File: src/rtl/time_keeper.sv
// time_keeper: packed-BCD hh:mm:ss timekeeper advanced by an asynchronous 1 Hz tick.
// The tick is synchronised, then edge-detected. Clear, load and tick are arbitrated
// per cycle with that priority. The optional alarm is compiled in only when the
// macro TIME_KEEPER_ALARM_EN is defined. Otherwise the alarm ports remain and
// alarm is tied low.
module time_keeper #(
    parameter int SYNC_STAGES = 2
) (
    input  logic       clk,
    input  logic       rst_n,
    input  logic       tick_in,
    input  logic       run,
    input  logic       clear,
    input  logic       load,
    input  logic [7:0] set_hh,
    input  logic [7:0] set_mm,
    input  logic [7:0] set_ss,
    input  logic [7:0] alarm_hh,
    input  logic [7:0] alarm_mm,
    input  logic       alarm_on,
    input  logic       alarm_ack,
    output logic [7:0] hh,
    output logic [7:0] mm,
    output logic [7:0] ss,
    output logic       sec_pulse,
    output logic       day_pulse,
    output logic       set_err,
    output logic       alarm
);

    // Each function returns the next digit pair, with the carry-out in bit 8.
    // The units digit rolls 9 -> 0 and the tens digit rolls 5 -> 0.
    function automatic logic [8:0] inc_base60(input logic [7:0] v);
        logic [8:0] r;
        if (v[3:0] != 4'd9) begin
            r = {1'b0, v[7:4], v[3:0] + 4'd1};
        end else if (v[7:4] != 4'd5) begin
            r = {1'b0, v[7:4] + 4'd1, 4'd0};
        end else begin
            r = {1'b1, 8'h00};
        end
        return r;
    endfunction

    // Hours wrap 23 -> 00. Otherwise they follow the plain decimal carry.
    function automatic logic [8:0] inc_hours(input logic [7:0] v);
        logic [8:0] r;
        if (v == 8'h23) begin
            r = {1'b1, 8'h00};
        end else if (v[3:0] != 4'd9) begin
            r = {1'b0, v[7:4], v[3:0] + 4'd1};
        end else begin
            r = {1'b0, v[7:4] + 4'd1, 4'd0};
        end
        return r;
    endfunction

    logic [SYNC_STAGES-1:0] r_sync;
    logic                   r_edge;
    logic                   w_tick_rise;
    logic                   w_inc;
    logic                   w_set_ok;

    logic [7:0] r_hh;
    logic [7:0] r_mm;
    logic [7:0] r_ss;
    logic       r_sec;
    logic       r_day;
    logic       r_err;

    logic [8:0] w_ss_inc;
    logic [8:0] w_mm_inc;
    logic [8:0] w_hh_inc;
    logic [7:0] w_hh_next;
    logic [7:0] w_mm_next;
    logic [7:0] w_ss_next;
    logic       w_day_next;
    logic       w_err_next;

    // The synchroniser and edge flops track tick_in regardless of run.
    // As a result, a tick that arrives while time is held is dropped.
    always_ff @(posedge clk or negedge rst_n) begin
        if (!rst_n) begin
            r_sync <= '0;
            r_edge <= 1'b0;
        end else begin
            r_sync <= {r_sync[SYNC_STAGES-2:0], tick_in};
            r_edge <= r_sync[SYNC_STAGES-1];
        end
    end

    assign w_tick_rise = r_sync[SYNC_STAGES-1] & ~r_edge;

    // A tick counts only when run is high and neither clear nor load claims the cycle.
    assign w_inc = w_tick_rise & run & ~clear & ~load;

    // A load is accepted only when every digit is in range and the hour is at most 23.
    assign w_set_ok = (set_ss[3:0] <= 4'd9) && (set_ss[7:4] <= 4'd5) &&
                      (set_mm[3:0] <= 4'd9) && (set_mm[7:4] <= 4'd5) &&
                      (set_hh[3:0] <= 4'd9) && (set_hh <= 8'h23);

    assign w_ss_inc = inc_base60(r_ss);
    assign w_mm_inc = inc_base60(r_mm);
    assign w_hh_inc = inc_hours(r_hh);

    // Next-time arbitration: clear beats load, and load beats tick.
    always_comb begin
        w_hh_next  = r_hh;
        w_mm_next  = r_mm;
        w_ss_next  = r_ss;
        w_day_next = 1'b0;
        w_err_next = 1'b0;
        if (clear) begin
            w_hh_next = 8'h00;
            w_mm_next = 8'h00;
            w_ss_next = 8'h00;
        end else if (load) begin
            if (w_set_ok) begin
                w_hh_next = set_hh;
                w_mm_next = set_mm;
                w_ss_next = set_ss;
            end else begin
                w_err_next = 1'b1;
            end
        end else if (w_inc) begin
            w_ss_next = w_ss_inc[7:0];
            if (w_ss_inc[8]) begin
                w_mm_next = w_mm_inc[7:0];
                if (w_mm_inc[8]) begin
                    w_hh_next  = w_hh_inc[7:0];
                    w_day_next = w_hh_inc[8];
                end
            end
        end
    end

    // Register the time and the single-cycle strobes so that every output is registered.
    always_ff @(posedge clk or negedge rst_n) begin
        if (!rst_n) begin
            r_hh  <= 8'h00;
            r_mm  <= 8'h00;
            r_ss  <= 8'h00;
            r_sec <= 1'b0;
            r_day <= 1'b0;
            r_err <= 1'b0;
        end else begin
            r_hh  <= w_hh_next;
            r_mm  <= w_mm_next;
            r_ss  <= w_ss_next;
            r_sec <= w_inc;
            r_day <= w_day_next;
            r_err <= w_err_next;
        end
    end

    assign hh        = r_hh;
    assign mm        = r_mm;
    assign ss        = r_ss;
    assign sec_pulse = r_sec;
    assign day_pulse = r_day;
    assign set_err   = r_err;

`ifdef TIME_KEEPER_ALARM_EN
    logic r_alarm;
    logic w_alarm_set;
    logic w_alarm_clr;

    // Only a counted increment can arm the alarm. A load that lands on the alarm time does not.
    assign w_alarm_set = w_inc & alarm_on & (w_hh_next == alarm_hh) &
                         (w_mm_next == alarm_mm) & (w_ss_next == 8'h00);

    // A change of minute matters only once the alarm is already ringing.
    // Otherwise the minute rollover that arms the alarm would also clear it.
    assign w_alarm_clr = alarm_ack | ~alarm_on | (r_alarm & (w_mm_next != r_mm));

    // Alarm latch: clear takes precedence over set.
    always_ff @(posedge clk or negedge rst_n) begin
        if (!rst_n) begin
            r_alarm <= 1'b0;
        end else if (w_alarm_clr) begin
            r_alarm <= 1'b0;
        end else if (w_alarm_set) begin
            r_alarm <= 1'b1;
        end
    end

    assign alarm = r_alarm;
`else
    logic w_unused_alarm;

    assign w_unused_alarm = ^{alarm_hh, alarm_mm, alarm_on, alarm_ack};
    assign alarm          = 1'b0;
`endif

endmodule

File: config.mk
export PLATFORM = asap7
export DESIGN_NAME = time_keeper
export DESIGN_NICKNAME = d
export VERILOG_FILES = /design/src/rtl/time_keeper.sv
export SDC_FILE = /design/constraint.sdc
export NUM_CORES = 1
export LEC_CHECK = 0
export BUFFER_PORTS_ARGS = -buffer_cell BUFx4_ASAP7_75t_R
export CAP_MARGIN = 10
export CORE_MARGIN = 0.75
export CORE_UTILIZATION = 56
export CORNER = BC
export DETAILED_ROUTE_END_ITERATION = 16
export PLACE_DENSITY = 0.84
export SYNTH_ARGS = -nofsm -noshare
export SYNTH_HDL_FRONTEND = slang
export SYNTH_SLANG_ARGS = --single-unit
File: constraint.sdc
# times in ps, capacitances in fF
create_clock -name clk -period 430 [get_ports clk]
set_input_delay 86 -clock clk [delete_from_list [all_inputs] [get_ports clk]]
set_output_delay 86 -clock clk [all_outputs]
set_load 10 [all_outputs]
File: asap7_excerpts/config.mk
# Excerpt of asap7/config.mk
# A value set with ?= is a default, which the design's own settings replace.
export DONT_USE_CELLS          = *x1p*_ASAP7* *xp*_ASAP7*
export DONT_USE_CELLS          += SDF* ICG*
export IO_PLACER_H             ?= M4
export IO_PLACER_V             ?= M5
export PLACE_DENSITY ?= 0.60
export MIN_ROUTING_LAYER       ?= M2
export MIN_CLK_ROUTING_LAYER   ?= M4
export MAX_ROUTING_LAYER       ?= M7
File: asap7_excerpts/tech.lef
# Excerpt of asap7/lef/asap7_tech_1x_201209.lef
LAYER M2
  TYPE ROUTING ;
  DIRECTION HORIZONTAL ;
  WIDTH 0.018 ;
  PITCH 0.045 0.036 ;
END M2
LAYER M3
  TYPE ROUTING ;
  DIRECTION VERTICAL ;
  PITCH 0.036 ;
  WIDTH 0.018 ;
END M3
LAYER M4
  TYPE ROUTING ;
  DIRECTION HORIZONTAL ;
  PITCH 0.048 ;
  WIDTH 0.024 ;
END M4
LAYER M5
  TYPE ROUTING ;
  DIRECTION VERTICAL ;
  PITCH 0.048 ;
  WIDTH 0.024 ;
END M5
LAYER M6
  TYPE ROUTING ;
  DIRECTION HORIZONTAL ;
  PITCH 0.064 ;
  WIDTH 0.032 ;
END M6
LAYER M7
  TYPE ROUTING ;
  DIRECTION VERTICAL ;
  PITCH 0.064 ;
  WIDTH 0.032 ;
  TYPE ROUTING ;
  DIRECTION VERTICAL ;
END M7
# Excerpt of asap7/lef/asap7sc7p5t_28_R_1x_220121a.lef
SITE asap7sc7p5t
  CLASS CORE ;
  SIZE 0.054 BY 0.270 ;
END asap7sc7p5t
File: asap7_excerpts/setRC.tcl
# Excerpt of asap7/setRC.tcl
# kohm/um and fF/um, for estimates until the routed wires are extracted.
set_layer_rc -layer M2 -resistance 4.62311E-02 -capacitance 1.84542E-01
set_layer_rc -layer M3 -resistance 3.63251E-02 -capacitance 1.53955E-01
set_layer_rc -layer M4 -resistance 2.03083E-02 -capacitance 1.89434E-01
set_layer_rc -layer M5 -resistance 1.93005E-02 -capacitance 1.71593E-01
set_layer_rc -layer M6 -resistance 1.18619E-02 -capacitance 1.76146E-01
set_layer_rc -layer M7 -resistance 1.25311E-02 -capacitance 1.47030E-01
set_wire_rc -signal -resistance 3.23151E-02 -capacitance 1.73323E-01
set_wire_rc -clock -resistance 5.13971E-02 -capacitance 1.44549E-01
File: asap7_excerpts/cells.lib
/* Excerpt of the cell library that the flow read, with its values unchanged. Cells: for some kinds
   of gate, the type with the most instances after synthesis of run 1. It also covers part of the
   worst setup path after layout of run 1. Some of that path's arcs have their delay table, in full.
   Of an arc's conditions, only those that set its delay on the path are kept. Further tables are
   examples, with their first few index points only. All files have the units and conditions of the
   first. Everything else is left out. */
/* asap7/lib/NLDM/asap7sc7p5t_AO_RVT_FF_nldm_211120.lib.gz */
library (asap7sc7p5t_AO_RVT_FF_nldm_211120) {
  delay_model : table_lookup;
  capacitive_load_unit (1,ff);
  leakage_power_unit : "1pW";
  time_unit : "1ps";
  voltage_unit : "1V";
  nom_temperature : 0;
  nom_voltage : 0.77;
  operating_conditions (PVT_0P77V_0C) {
    process : 1;
    temperature : 0;
    voltage : 0.77;
  }
  lu_table_template (delay_template_7x7_x1) {
    variable_1 : input_net_transition;
    variable_2 : total_output_net_capacitance;
  }
  cell (AO21x1_ASAP7_75t_R) {
    area : 0.08748;
    leakage_power () {
      value : 82.0151;
    }
    pin (Y) {
      direction : output;
      function : "(A1 * A2) + (B)";
    }
    pin (A1) {
      direction : input;
      capacitance : 0.620008;
      rise_capacitance : 0.620008;
      fall_capacitance : 0.611597;
    }
    pin (A2) {
      direction : input;
      capacitance : 0.634173;
      rise_capacitance : 0.634173;
      fall_capacitance : 0.634001;
    }
    pin (B) {
      direction : input;
      capacitance : 0.634463;
      rise_capacitance : 0.626818;
      fall_capacitance : 0.634463;
    }
  }
  cell (AO221x2_ASAP7_75t_R) {
    area : 0.16038;
    pin (Y) {
      direction : output;
      function : "(A1 * A2) + (B1 * B2) + (C)";
      timing () {
        related_pin : "C";
        timing_sense : positive_unate;
        timing_type : combinational;
        when : "(A1 * !A2 * B1 * !B2)";
        cell_fall (delay_template_7x7_x1) {
          index_1 ("5, 10, 20, 40, 80, 160, 320");
          index_2 ("1.44, 2.88, 5.76, 11.52, 23.04, 46.08, 92.16");
          values ( \
            "25.6064, 28.5583, 33.2913, 41.2124, 55.3756, 82.4121, 135.955", \
            "26.7387, 29.6882, 34.4328, 42.3714, 56.5423, 83.5727, 137.097", \
            "28.9955, 31.9456, 36.6931, 44.6344, 58.8086, 85.8477, 139.384", \
            "33.3838, 36.3963, 41.1634, 49.1109, 63.2917, 90.3277, 143.859", \
            "40.1241, 43.2219, 48.1509, 56.2182, 70.5526, 97.6654, 151.18", \
            "50.2115, 53.44, 58.479, 66.8725, 81.3144, 108.673, 162.223", \
            "64.9532, 68.5464, 74.2001, 82.969, 97.5562, 124.822, 178.409" \
          );
        }
      }
    }
    pin (A1) {
      direction : input;
      capacitance : 0.523944;
      rise_capacitance : 0.516695;
      fall_capacitance : 0.523944;
    }
    pin (A2) {
      direction : input;
      capacitance : 0.489429;
      rise_capacitance : 0.487333;
      fall_capacitance : 0.489429;
    }
    pin (B1) {
      direction : input;
      capacitance : 0.570629;
      rise_capacitance : 0.570541;
      fall_capacitance : 0.570629;
    }
    pin (B2) {
      direction : input;
      capacitance : 0.537131;
      rise_capacitance : 0.537131;
      fall_capacitance : 0.532441;
    }
    pin (C) {
      direction : input;
      capacitance : 0.533998;
      rise_capacitance : 0.526702;
      fall_capacitance : 0.533998;
    }
  }
}
/* asap7/lib/NLDM/asap7sc7p5t_INVBUF_RVT_FF_nldm_220122.lib.gz */
library (asap7sc7p5t_INVBUF_RVT_FF_nldm_211120) {
  cell (INVx1_ASAP7_75t_R) {
    area : 0.04374;
    leakage_power () {
      value : 32.6162;
    }
    pin (Y) {
      direction : output;
      function : "!A";
    }
    pin (A) {
      direction : input;
      capacitance : 0.683716;
      rise_capacitance : 0.683678;
      fall_capacitance : 0.683716;
    }
  }
}
/* asap7/lib/NLDM/asap7sc7p5t_OA_RVT_FF_nldm_211120.lib.gz */
library (asap7sc7p5t_OA_RVT_FF_nldm_211120) {
  cell (OA21x2_ASAP7_75t_R) {
    area : 0.10206;
    leakage_power () {
      value : 118.393;
    }
    pin (Y) {
      direction : output;
      function : "(A1 * B) + (A2 * B)";
    }
    pin (A1) {
      direction : input;
      capacitance : 0.618357;
      rise_capacitance : 0.61012;
      fall_capacitance : 0.618357;
    }
    pin (A2) {
      direction : input;
      capacitance : 0.64849;
      rise_capacitance : 0.64849;
      fall_capacitance : 0.648421;
    }
    pin (B) {
      direction : input;
      capacitance : 0.636321;
      rise_capacitance : 0.636321;
      fall_capacitance : 0.629252;
    }
  }
}
/* asap7/lib/NLDM/asap7sc7p5t_SIMPLE_RVT_FF_nldm_211120.lib.gz */
library (asap7sc7p5t_SIMPLE_RVT_FF_nldm_250407) {
  lu_table_template (delay_template_7x7) {
    variable_1 : input_net_transition;
    variable_2 : total_output_net_capacitance;
  }
  cell (NOR2x1_ASAP7_75t_R) {
    area : 0.08748;
    pin (Y) {
      direction : output;
      function : "(!A * !B)";
      timing () {
        related_pin : "A";
        timing_sense : negative_unate;
        timing_type : combinational;
        cell_rise (delay_template_7x7) {
          index_1 ("5, 10, 20, 40, 80, 160, 320");
          index_2 ("0.72, 1.44, 2.88, 5.76, 11.52, 23.04, 46.08");
          values ( \
            "6.86443, 8.7756, 12.5136, 19.903, 34.6269, 64.0376, 122.84", \
            "8.09743, 10.0696, 13.8263, 21.2394, 35.9857, 65.4102, 124.214", \
            "9.68593, 12.0373, 16.2116, 23.694, 38.4751, 67.9067, 126.715", \
            "11.8207, 14.7139, 19.708, 28.227, 43.2802, 72.8003, 131.671", \
            "14.3046, 18.1744, 24.5239, 34.8944, 52.2046, 82.3969, 141.324", \
            "17.0951, 22.3245, 30.7872, 44.084, 65.2124, 100.05, 160.623", \
            "20.6172, 27.5904, 38.7637, 56.2782, 83.3718, 126.063, 195.986" \
          );
        }
      }
    }
    pin (A) {
      direction : input;
      capacitance : 1.08944;
      rise_capacitance : 1.05275;
      fall_capacitance : 1.08944;
    }
    pin (B) {
      direction : input;
      capacitance : 1.10419;
      rise_capacitance : 1.10419;
      fall_capacitance : 1.10223;
    }
  }
}
/* asap7/lib/NLDM/asap7sc7p5t_SEQ_RVT_FF_nldm_220123.lib */
library (asap7sc7p5t_SEQ_RVT_FF_nldm_220123) {
  power_lut_template (passive_power_template_7x1) {
    variable_1 : input_transition_time;
  }
  cell (DFFASRHQNx1_ASAP7_75t_R) {
    area : 0.37908;
    leakage_power () {
      value : 190.671;
    }
    pin (QN) {
      direction : output;
      function : "IQN";
    }
    pin (CLK) {
      direction : input;
      capacitance : 0.503152;
      rise_capacitance : 0.503152;
      fall_capacitance : 0.502958;
      internal_power () {
        when : "(!D * !RESETN * !SETN * !QN)";
        rise_power (passive_power_template_7x1) {
          index_1 ("5, 10, 20");
          values ( \
            "0.3345, 0.32966, 0.324972" \
          );
        }
      }
    }
    pin (D) {
      direction : input;
      capacitance : 0.623429;
      rise_capacitance : 0.623429;
      fall_capacitance : 0.620511;
    }
    pin (RESETN) {
      direction : input;
      capacitance : 0.802909;
      rise_capacitance : 0.802909;
      fall_capacitance : 0.800303;
    }
    pin (SETN) {
      direction : input;
      capacitance : 1.16446;
      rise_capacitance : 1.16211;
      fall_capacitance : 1.16446;
    }
    ff (IQN,IQNN) {
      clear : "!SETN";
      clocked_on : "CLK";
      next_state : "!D";
      preset : "!RESETN";
    }
  }
}
### Word-level counts from Yosys, hierarchy flattened

Index checks and enable logic that the tools add are counted.

| word-level totals | value |
|---|---|
| bits in registers | 30 |
| input port bits | 48 |

| cells by class | value |
|---|---|
| add/sub/neg operators | 6 |
| $lt $le $gt $ge | 6 |
| equality and inequality tests | 10 |
| muxes and demuxes | 29 |
| bitwise logic cells | 7 |
| reduce and logical (&&, ||, !) cells | 14 |

Operators with widths:

| operator | count |
|---|---|
| $mux 8 | 16 |
| $mux 9 | 5 |
| $add 4x1->4 const B | 6 |
| $ne 4x4->1 const B | 4 |
| $le 4x4->1 const B | 3 |
| $reduce_bool 3->1 | 3 |
| $eq 8x6->1 const B | 1 |
| $le 4x3->1 const B | 2 |
| $le 8x6->1 const B | 1 |
| $mux 1 | 8 |
| $ne 4x3->1 const B | 2 |
| $reduce_and 4->1 | 2 |
| $ne 3x3->1 const B | 2 |
| $reduce_and 3->1 | 2 |
| $logic_and 1x1->1 | 5 |
| $reduce_and 5->1 | 1 |
| $and 1x1->1 | 4 |
| $ne 3x2->1 const B | 1 |
| $not 1->1 | 3 |
| $reduce_and 2->1 | 1 |

### Depth between registers and ports, before layout

Gate-level depths: netlist of run 1.

| logic depth | value |
|---|---|
| depth in word-level cells | 9 |
| mapped depth | 8 |
| gate-level depth less buffers | 6 |

### Worst setup path after synthesis of run 1

OpenSTA, ideal clock, no wires.

| path | value |
|---|---|
| path type | input -> register |
| from | input port set_mm[7] |
| to | register r_hh[7] (netlist: hh[7]) |
| arrival time | 249.8 ps |
| required time | 415.2 ps |
| path slack | 165.4 ps |
| cell stages on the path | 7 |
| path buffers | 1 |
| cell sequence | OR4x1 OR4x1 OR3x2 AO221x2 BUFx6f NOR2x1 OA21x2 |

| between the ends | value |
|---|---|
| longest elaborated chain between the ends | 6 |

Ends and longest elaborated chain:

| element | RTL line | source |
|---|---|---|
| start, declared | 16 | `input logic [7:0] set_mm,` |
| $le 4x3->1 | 99 | `(set_mm[3:0] <= 4'd9) && (set_mm[7:4] <= 4'd5) &&` |
| $logic_and 1x1->1 (2 in series) | 99 |  |
| $logic_and 1x1->1 | 100 | `(set_hh[3:0] <= 4'd9) && (set_hh <= 8'h23);` |
| $ne 3x2->1 (no source line) | - |  |
| $reduce_and 5->1 (no source line) | - |  |
| end signal, assigned | 147 | `r_hh <= w_hh_next;` |
| end, declared | 64 | `logic [7:0] r_hh;` |

Every way passes these cells.
A chain may end at the register's enable or synchronous reset.

### Final worst setup path of run 1

| path | value |
|---|---|
| from | input port load |
| to | register r_hh[7] (netlist: hh[7]) |

| between the ends | value |
|---|---|
| longest elaborated chain between the ends | 4 |
| elaborated cells between the ends (all ways) | 10 |
| classes of those cells | 2 x eq/ne; 2 x mux; 2 x bitwise; 4 x reduce/logical |

Ends and longest elaborated chain:

| element | RTL line | source |
|---|---|---|
| start, declared | 14 | `input logic load,` |
| $not 1->1 | 95 | `assign w_inc = w_tick_rise & run & ~clear & ~load;` |
| $and 1x1->1 | 95 |  |
| $reduce_bool 3->1 (no source line) | - |  |
| $reduce_and 5->1 (no source line) | - |  |

Several ways; a longest one is shown, not always the timed one.

### The excerpt's cells in the synthesized netlist of run 1

Cells by type:

| cell type | count | area (um^2) |
|---|---|---|
| INVx1 | 36 | 1.575 |
| DFFASRHQNx1 | 30 | 11.372 |
| AO21x1 | 19 | 1.662 |
| OA21x2 | 16 | 1.633 |
| NOR2x1 | 8 | 0.700 |
| AO221x2 | 1 | 0.160 |
| other types (29) | 113 | 12.291 |
| all cells | 223 | 29.393 |

### Cell delays on the worst setup path of the routed design of run 1

Extracted parasitics: loads include the wires, and delays are computed at the effective capacitance, not at the whole load.

| launch | value |
|---|---|
| path type | input -> register |
| input arrival | 86.0 ps |

Arcs:

| cell type | arc | edges | input wire delay (ps) | slew at the input (ps) | fanout | output load (fF) | cell delay (ps) |
|---|---|---|---|---|---|---|---|
| BUFx4 | A->Y | rise->rise | 0.0 | 0.1 | 8 | 7.00 | 19.7 |
| NOR2x1 | A->Y | rise->fall | 1.0 | 16.6 | 24 | 19.65 | 54.0 |
| AND2x2 | A->Y | fall->fall | 0.9 | 107.8 | 8 | 6.68 | 44.0 |
| AO221x2 | C->Y | fall->fall | 0.3 | 22.8 | 13 | 13.11 | 46.0 |
| NOR2x1 | A->Y | fall->rise | 1.7 | 43.1 | 4 | 3.06 | 20.5 |
| OA21x2 | A2->Y | rise->rise | 0.2 | 34.1 | 1 | 0.93 | 21.0 |

| end of the path | value |
|---|---|
| arrival time | 295.5 ps |
| required time | 452.5 ps |
| path slack | 157.0 ps |

==> key figures, run 1 <==
Min path
  – Hold depth: 1
  – Min-Delay Startpoint: r_sync[0]$_DFF_PN0_
  – Hold EP: r_sync[1]$_DFF_PN0_
  – Min-delay worst type: reg -> reg

Drt
  – Iter 0 DRT Violations: 38
  – TritonRoute pass-1 iters: 4
  – Final wirelength: 642 um
  – Vias per std cell: 7.254
  – Vias: 2,575
  – M3 WL: 314 um
  – M4 WL post-DR: 83 um
  – Post-route ant nets: 0
  – Post-route DRC: 0
  – Wirelength per Cell: 1.808 um
  – DRT M2 WL: 218 um

Setup path
  – RR Endpoint: mm[5]$_DFFE_PN0P_
  – CP Capture Type: flop
  – Crit path cell chain: BUFx4 > NOR2x1 > AND2x2 > AO221x2 > NOR2x1 > OA21x2
  – FF-to-FF setup slack: 193 ps
  – R2r worst-path depth: 6
  – Worst-path maximum fanout: 24
  – Slowest CP cell: NOR2x1
  – CP startpoint kind: input pin
  – Buf/Inv on CP: 1
  – CP max stage delay: 54 ps
  – Most used cell, CP: NOR2x1
  – Crit Path Category: in -> reg
  – Worst EP required: 453 ps
  – RR Startpoint: ss[1]$_DFFE_PN0P_
  – Delay-heaviest family, CP: simple AND/OR/NAND/NOR gates
  – CP arrival: 296 ps

GRT
  – Vias in the first global route: 2,324
  – First-pass GRT wire length: 1043 um
  – GRT Resource Usage Total: 0.1055
  – Gr ovfl total: 0
  – Largest net degree at the start of global routing: 31

Floorplan
  – Initial Util: 0.5786
  – Die X: 8.744 um
  – Die Footprint: 76.46 um2
  – Core area: 50.80 um2
  – I/O pin total: 76
  – Die H: 8.744 um
  – Row count: 26

Synthesis
  – Synth warn: 1
  – Ranking of synthesized cells by area: DFFASRHQNx1 39%, AO21x1 5.7%, OA21x2 5.6%, INVx1 5.4%, AO32x1 5.2%
  – Most used flip-flop cell after synthesis: DFFASRHQNx1
  – Syn Inst Count: 223
  – Netlist cell types: 35
  – #FFs+latches synth: 30
  – Ys async rst share: 1.000
  – Synth Cell Area: 29.39 um2
  – Top cell type by total area after synthesis: DFFASRHQNx1
  – Register area share after synthesis: 0.3869
  – Share of the synthesized area in the top cell type: 0.3869
  – Most common cell in the netlist: INVx1
  – Commonest cells post-synth: 36 x INVx1, 30 x DFFASRHQNx1, 19 x AO21x1, 16 x OA21x2, 13 x AO32x1
  – Syn_area_per_cell: 0.1318 um2

Clocking
  – Number of gates resized after cts: 0
  – CTS tree: done
  – Setup bufs post-CTS: 0
  – Worst-Skew Late Latency: 37 ps
  – H-tree levels: 2
  – Hold Buf Count CTS: 0
  – Clock sinks: 30
  – Num CTS Buffers: 5
  – Longest Clk Path Bufs: 2
  – Root Driver: BUFx2
  – Reg clk slew, reported paths: 20 ps

Timing
  – Max Slew Vio Count: 0
  – Fin crit period: 273.0 ps
  – Relative slew margins: 0.6178
  – RSZ-0062 raised after global routing: no
  – Clock Skew: 3.584 ps
  – Final hold viol count: 0
  – Setup WS post-layout: 157.0 ps
  – Final setup violation count: 0
  – Fmax: 3.663 GHz
  – Ratio of final minimum period to clock period: 0.6349
  – Slew @ Worst Pin: 122.3 ps
  – Setup TNS: 0 ps

Cells and area
  – P&R area growth vs syn: 28.32%
  – Layout Cells excl Fill: 355
  – Antenna diodes: 0
  – Final Util: 0.7425
  – Share of layout cells above drive strength 1: 0.3333
  – Final #Nets: 350

Place
  – DP HPWL: 487.2 um
  – Routability Congestion: 0.5870
  – PortBufs: 56
  – Post-place setup slack: 125.0 ps
  – Placed Cells: 347

Run status
  – Status: finished clean

Flow run
  – Max Cap Viol: 0

Power and ir drop
  – Pwr Density: 9132 nW/um2
  – Worst vdd ir: 2398 uV
  – Pleak: 17.96 nW
-- cells in the final DEF (no fill, tap or decap), types with 2 or more instances in the layout --
cell / n
BUFx4: 56
INVx1: 36
DFFASRHQNx1: 30
TIEHIx1: 30
AO21x1: 19
OA21x2: 16
AO32x1: 13
OR3x1: 12
AND2x2: 9
AOI21x1: 9
NOR2x1: 8
OR4x1: 8
AO22x1: 7
AND4x1: 6
OAI21x1: 5
BUFx2: 5
NAND2x1: 4
AOI221x1: 4
AND5x1: 3
OR2x2: 3
BUFx8: 3
AO221x1: 2
XNOR2x2: 2
AO21x2: 2
-- sequential cells by signal, summed over array words and instances, names as in the netlist --
register	flops
hh	8
r_sync	2
day_pulse	1
r_edge	1
sec_pulse	1
mm	8
ss	8
set_err	1
-- worst reg2reg max path, stage by stage (launching register included) --
cell and delay, ps:
DFFASRHQNx1 53, INVx1 14, OR4x1 41, OA21x2 23, AO21x1 40, NOR2x1 31
AO22x1 23
-- routing by layer --
layer	track usage	share of wire
M7	0	0
M6	0	0
M5	0.03326	0.039
M4	0.03435	0.13
M3	0.2105	0.49
M2	0.2375	0.34
-- logic make-up after synthesis --
| family | synth area share |
|---|---|
| XOR/XNOR | 0.01091 |
| flip-flops | 0.3869 |
| buffers and inverters | 0.09177 |
| AND/OR/NAND/NOR | 0.1796 |
| other | 0.002976 |
| AO/OA/AOI/OAI | 0.3279 |
-- worst max path at each step --
stage | start | endpoint | slack, ps | cells past startpoint
finish | load | hh[7]$_DFFE_PN0P_ | 157 | 6
global route | load | hh[4]$_DFFE_PN0P_ | 156 | 6
CTS | load | hh[7]$_DFFE_PN0P_ | 163 | 6
detailed placement | load | hh[4]$_DFFE_PN0P_ | 125 | 6
global placement | load | hh[4]$_DFFE_PN0P_ | 126 | 6
floorplan | set_mm[7] | hh[7]$_DFFE_PN0P_ | 165 | 7
-- cell type report --
cell class / instances / area (um2)
Multi-Input combinational cell: 141 / 15.24
Fill cell: 282 / 13.08
Sequential cell: 30 / 11.37
Timing Repair Buffer: 56 / 5.715
Inverter: 37 / 1.633
Tap cell: 52 / 1.516
Tie cell: 31 / 1.356
Clock buffer: 8 / 0.8894
-- through the flow --
stage                     cell area [um2]  hold slack (ps)  power, mW
final                               37.72            31.48     0.3444
after global placement              36.83            31.47     0.2614
after detailed placement            36.83            31.77     0.2628
after CTS                           37.72            31.77     0.3437
after floorplan                     30.66            30.83     0.2244
after global routing                37.72            32.67     0.3532
-- report_power, final --
group / total (mW) / switching (mW) / internal (mW) / leakage (nW)
logic: 0.148 / 0.0901 / 0.0578 / 13.9
clock network: 0.0832 / 0.0364 / 0.0468 / 0.674
registers: 0.113 / 0.0188 / 0.0945 / 3.34
Note: power is estimated with default switching activity, not from simulation.
==> run 2, diff against run 1 <==
--- a/config.mk
+++ b/config.mk
@@ -8,10 +8,10 @@
 export BUFFER_PORTS_ARGS = -buffer_cell BUFx4_ASAP7_75t_R
 export CAP_MARGIN = 10
 export CORE_MARGIN = 0.75
-export CORE_UTILIZATION = 56
+export CORE_UTILIZATION = 47
 export CORNER = BC
 export DETAILED_ROUTE_END_ITERATION = 16
-export PLACE_DENSITY = 0.84
+export PLACE_DENSITY = 0.75
 export SYNTH_ARGS = -nofsm -noshare
 export SYNTH_HDL_FRONTEND = slang
 export SYNTH_SLANG_ARGS = --single-unit
==> constraint.sdc (replaced) <==
# times in ps, capacitances in fF
create_clock -name clk -period 250 [get_ports clk]
set_input_delay 50 -clock clk [delete_from_list [all_inputs] [get_ports clk]]
set_output_delay 50 -clock clk [all_outputs]
set_load 10 [all_outputs]
==> run 2 against run 1 <==
Critical path depth grew 1. First-iteration DRC count shrank 47%. Utilization shrank 12 points. Sequential power grew 71%. Register-to-register slack lost 170 ps. Largest power group unchanged.
==> key figures, run 2 (synthesis results as in run 1) <==
Min path
  – Min-delay worst type: in -> reg (was reg -> reg)

Timing
  – Final hold viol count: 0 (unchanged)
  – Clock Skew: 2.636 ps (was 3.584 ps)
  – RSZ-0062 raised after global routing: no (unchanged)
  – Slew @ Worst Pin: 67.08 ps (was 122.3 ps)
  – Final setup violation count: 0 (unchanged)
  – Relative slew margins: 0.7904 (was 0.6178)
  – Setup WS post-layout: 27.51 ps (was 157.0 ps)
  – Max Slew Vio Count: 0 (unchanged)
  – Fin crit period: 222.5 ps
  – Setup TNS: 0 ps (unchanged)
  – Fmax: 4.495 GHz
  – Ratio of final minimum period to clock period: 0.8900

Drt
  – TritonRoute pass-1 iters: 4 (unchanged)
  – DRT M2 WL: 236 um (was 218 um)
  – M4 WL post-DR: 63 um (was 83 um)
  – Vias per std cell: 6.846 (was 7.254)
  – Final wirelength: 630 um (was 642 um)
  – M3 WL: 301 um (was 314 um)
  – Iter 0 DRT Violations: 20 (was 38)
  – Vias: 2,533 (was 2,575)
  – Post-route DRC: 0 (unchanged)
  – Post-route ant nets: 0 (unchanged)
  – Wirelength per Cell: 1.703 um (was 1.808 um)

GRT
  – Vias in the first global route: 2,346 (was 2,324)
  – Largest net degree at the start of global routing: 31 (unchanged)
  – Gr ovfl total: 0 (unchanged)
  – GRT Resource Usage Total: 0.08849 (was 0.1055)
  – First-pass GRT wire length: 1016 um (was 1043 um)

Clocking
  – Setup bufs post-CTS: 0 (unchanged)
  – Num CTS Buffers: 5 (unchanged)
  – CTS tree: done (unchanged)
  – Hold Buf Count CTS: 0 (unchanged)
  – Clock sinks: 30 (unchanged)
  – H-tree levels: 2 (unchanged)
  – Number of gates resized after cts: 0 (unchanged)
  – Worst-Skew Late Latency: 36 ps (was 37 ps)
  – Reg clk slew, reported paths: 20 ps (about the same)
  – Root Driver: BUFx2 (unchanged)
  – Longest Clk Path Bufs: 2 (unchanged)

Floorplan
  – Row count: 29 (was 26)
  – Core area: 61.73 um2 (was 50.80 um2)
  – Die H: 9.408 um (was 8.744 um)
  – I/O pin total: 76 (unchanged)
  – Initial Util: 0.4761 (was 0.5786)
  – Die X: 9.408 um (was 8.744 um)
  – Die Footprint: 88.51 um2 (was 76.46 um2)

Place
  – Post-DP Area: 37.85 um2 (was 36.83 um2)
  – DP HPWL: 483.2 um (was 487.2 um)
  – PortBufs: 56 (unchanged)
  – Routability Congestion: 0.5835 (was 0.5870)
  – Post-place setup slack: 10.84 ps (was 125.0 ps)

Cells and area
  – P&R area growth vs syn: 31.65% (was 28.32%)
  – Storage cell area: 11.37 um2 (unchanged)
  – Antenna diodes: 0 (unchanged)
  – # fillers: 374 (was 282)
  – Design Area, Final: 38.70 um2 (was 37.72 um2)
  – Area taken by multi-input logic gates: 15.24 um2 (unchanged)
  – Most frequent cells in the layout: 56 x BUFx4, 36 x INVx1, 30 x DFFASRHQNx1, 30 x TIEHIx1, 19 x AO21x1 (unchanged)
  – Most common library cell in the layout ignoring fill and taps: BUFx4 (unchanged)
  – Share of layout cells above drive strength 1: 0.3526 (was 0.3333)
  – Final Util: 0.6268 (was 0.7425)
  – Final #Nets: 359 (was 350)

Power and ir drop
  – Worst vdd ir: 3937 uV (was 2398 uV)
  – Pwr Density: 15,310 nW/um2 (was 9132 nW/um2)
  – Pwr Total: 0.5923 mW (was 0.3444 mW)
  – Pleak: 18.75 nW (was 17.96 nW)

Run status
  – Status: finished clean (unchanged)

Setup path
  – Worst-path maximum fanout: 5 (was 24)
  – CP arrival: 255 ps (was 296 ps)
  – Worst EP required: 283 ps (was 453 ps)
  – Crit Path Category: reg -> reg (was in -> reg)
  – CP Capture Type: flop (unchanged)
  – CP startpoint kind: flop (was input pin)

Flow run
  – Max Cap Viol: 0 (unchanged)
run 2: changes by cell type in the layout (fill, tap and decap cells not counted), sizes merged:
cell / before / now
BUF: 64 / 73
run 2: layout make-up:
class	instances	area share
tie cells	31	0.03504
repair buffers	65	0.1696
inverters	37	0.04220
flip-flops and latches	30	0.2939
well taps	58	0.04371
multi-input cells	141	0.3937
clock buffers	8	0.02185
run 2: critical path, stage by stage, from the launching register on:
cell	delay, ps
DFFASRHQNx1	53
INVx1	14
OR4x1	41
OR3x1	25
AO221x2	31
BUFx3	18
OA21x2	17
AO21x2	18
run 2: final timing paths:
check	from	endpoint	slack [ps]	depth (start not counted)
worst max register to register	ss[1]$_DFFE_PN0P_	hh[6]$_DFFE_PN0P_	28	7
worst min-delay path	tick_in	r_sync[0]$_DFF_PN0_	15	1
max in group asynchronous	rst_n	hh[6]$_DFFE_PN0P_	213	1
worst min register to register	r_sync[0]$_DFF_PN0_	r_sync[1]$_DFF_PN0_	31	1
min in group asynchronous	rst_n	ss[6]$_DFFE_PN0P_	21	1
worst max-delay path	ss[1]$_DFFE_PN0P_	hh[6]$_DFFE_PN0P_	28	7
run 2: layer usage:
layer | GRT usage | vias to the layer above | share of wire
M7 | 0 | - | 0
M6 | 0 | 0 | 0
M5 | 0.03073 | 0 | 0.046
M4 | 0.02705 | 40 | 0.10
M3 | 0.1759 | 172 | 0.48
M2 | 0.1980 | 1373 | 0.37
M1 | - | 948 | -
run 2: report_power, final:
group          internal, mW  total, mW  switching [mW]
Sequential            0.163      0.193          0.0308
Combinational         0.104      0.261           0.157
Clock                0.0766      0.137          0.0609
run 2: through the flow:
| stage | std cells | hold WS (ps) |
|---|---|---|
| after floorplan | 252 | 30.83 |
| after global placement | 362 | 31.10 |
| after detailed placement | 362 | 31.30 |
| after CTS | 370 | 14.46 |
| after global routing | 370 | 12.09 |
| final | 370 | 15.46 |
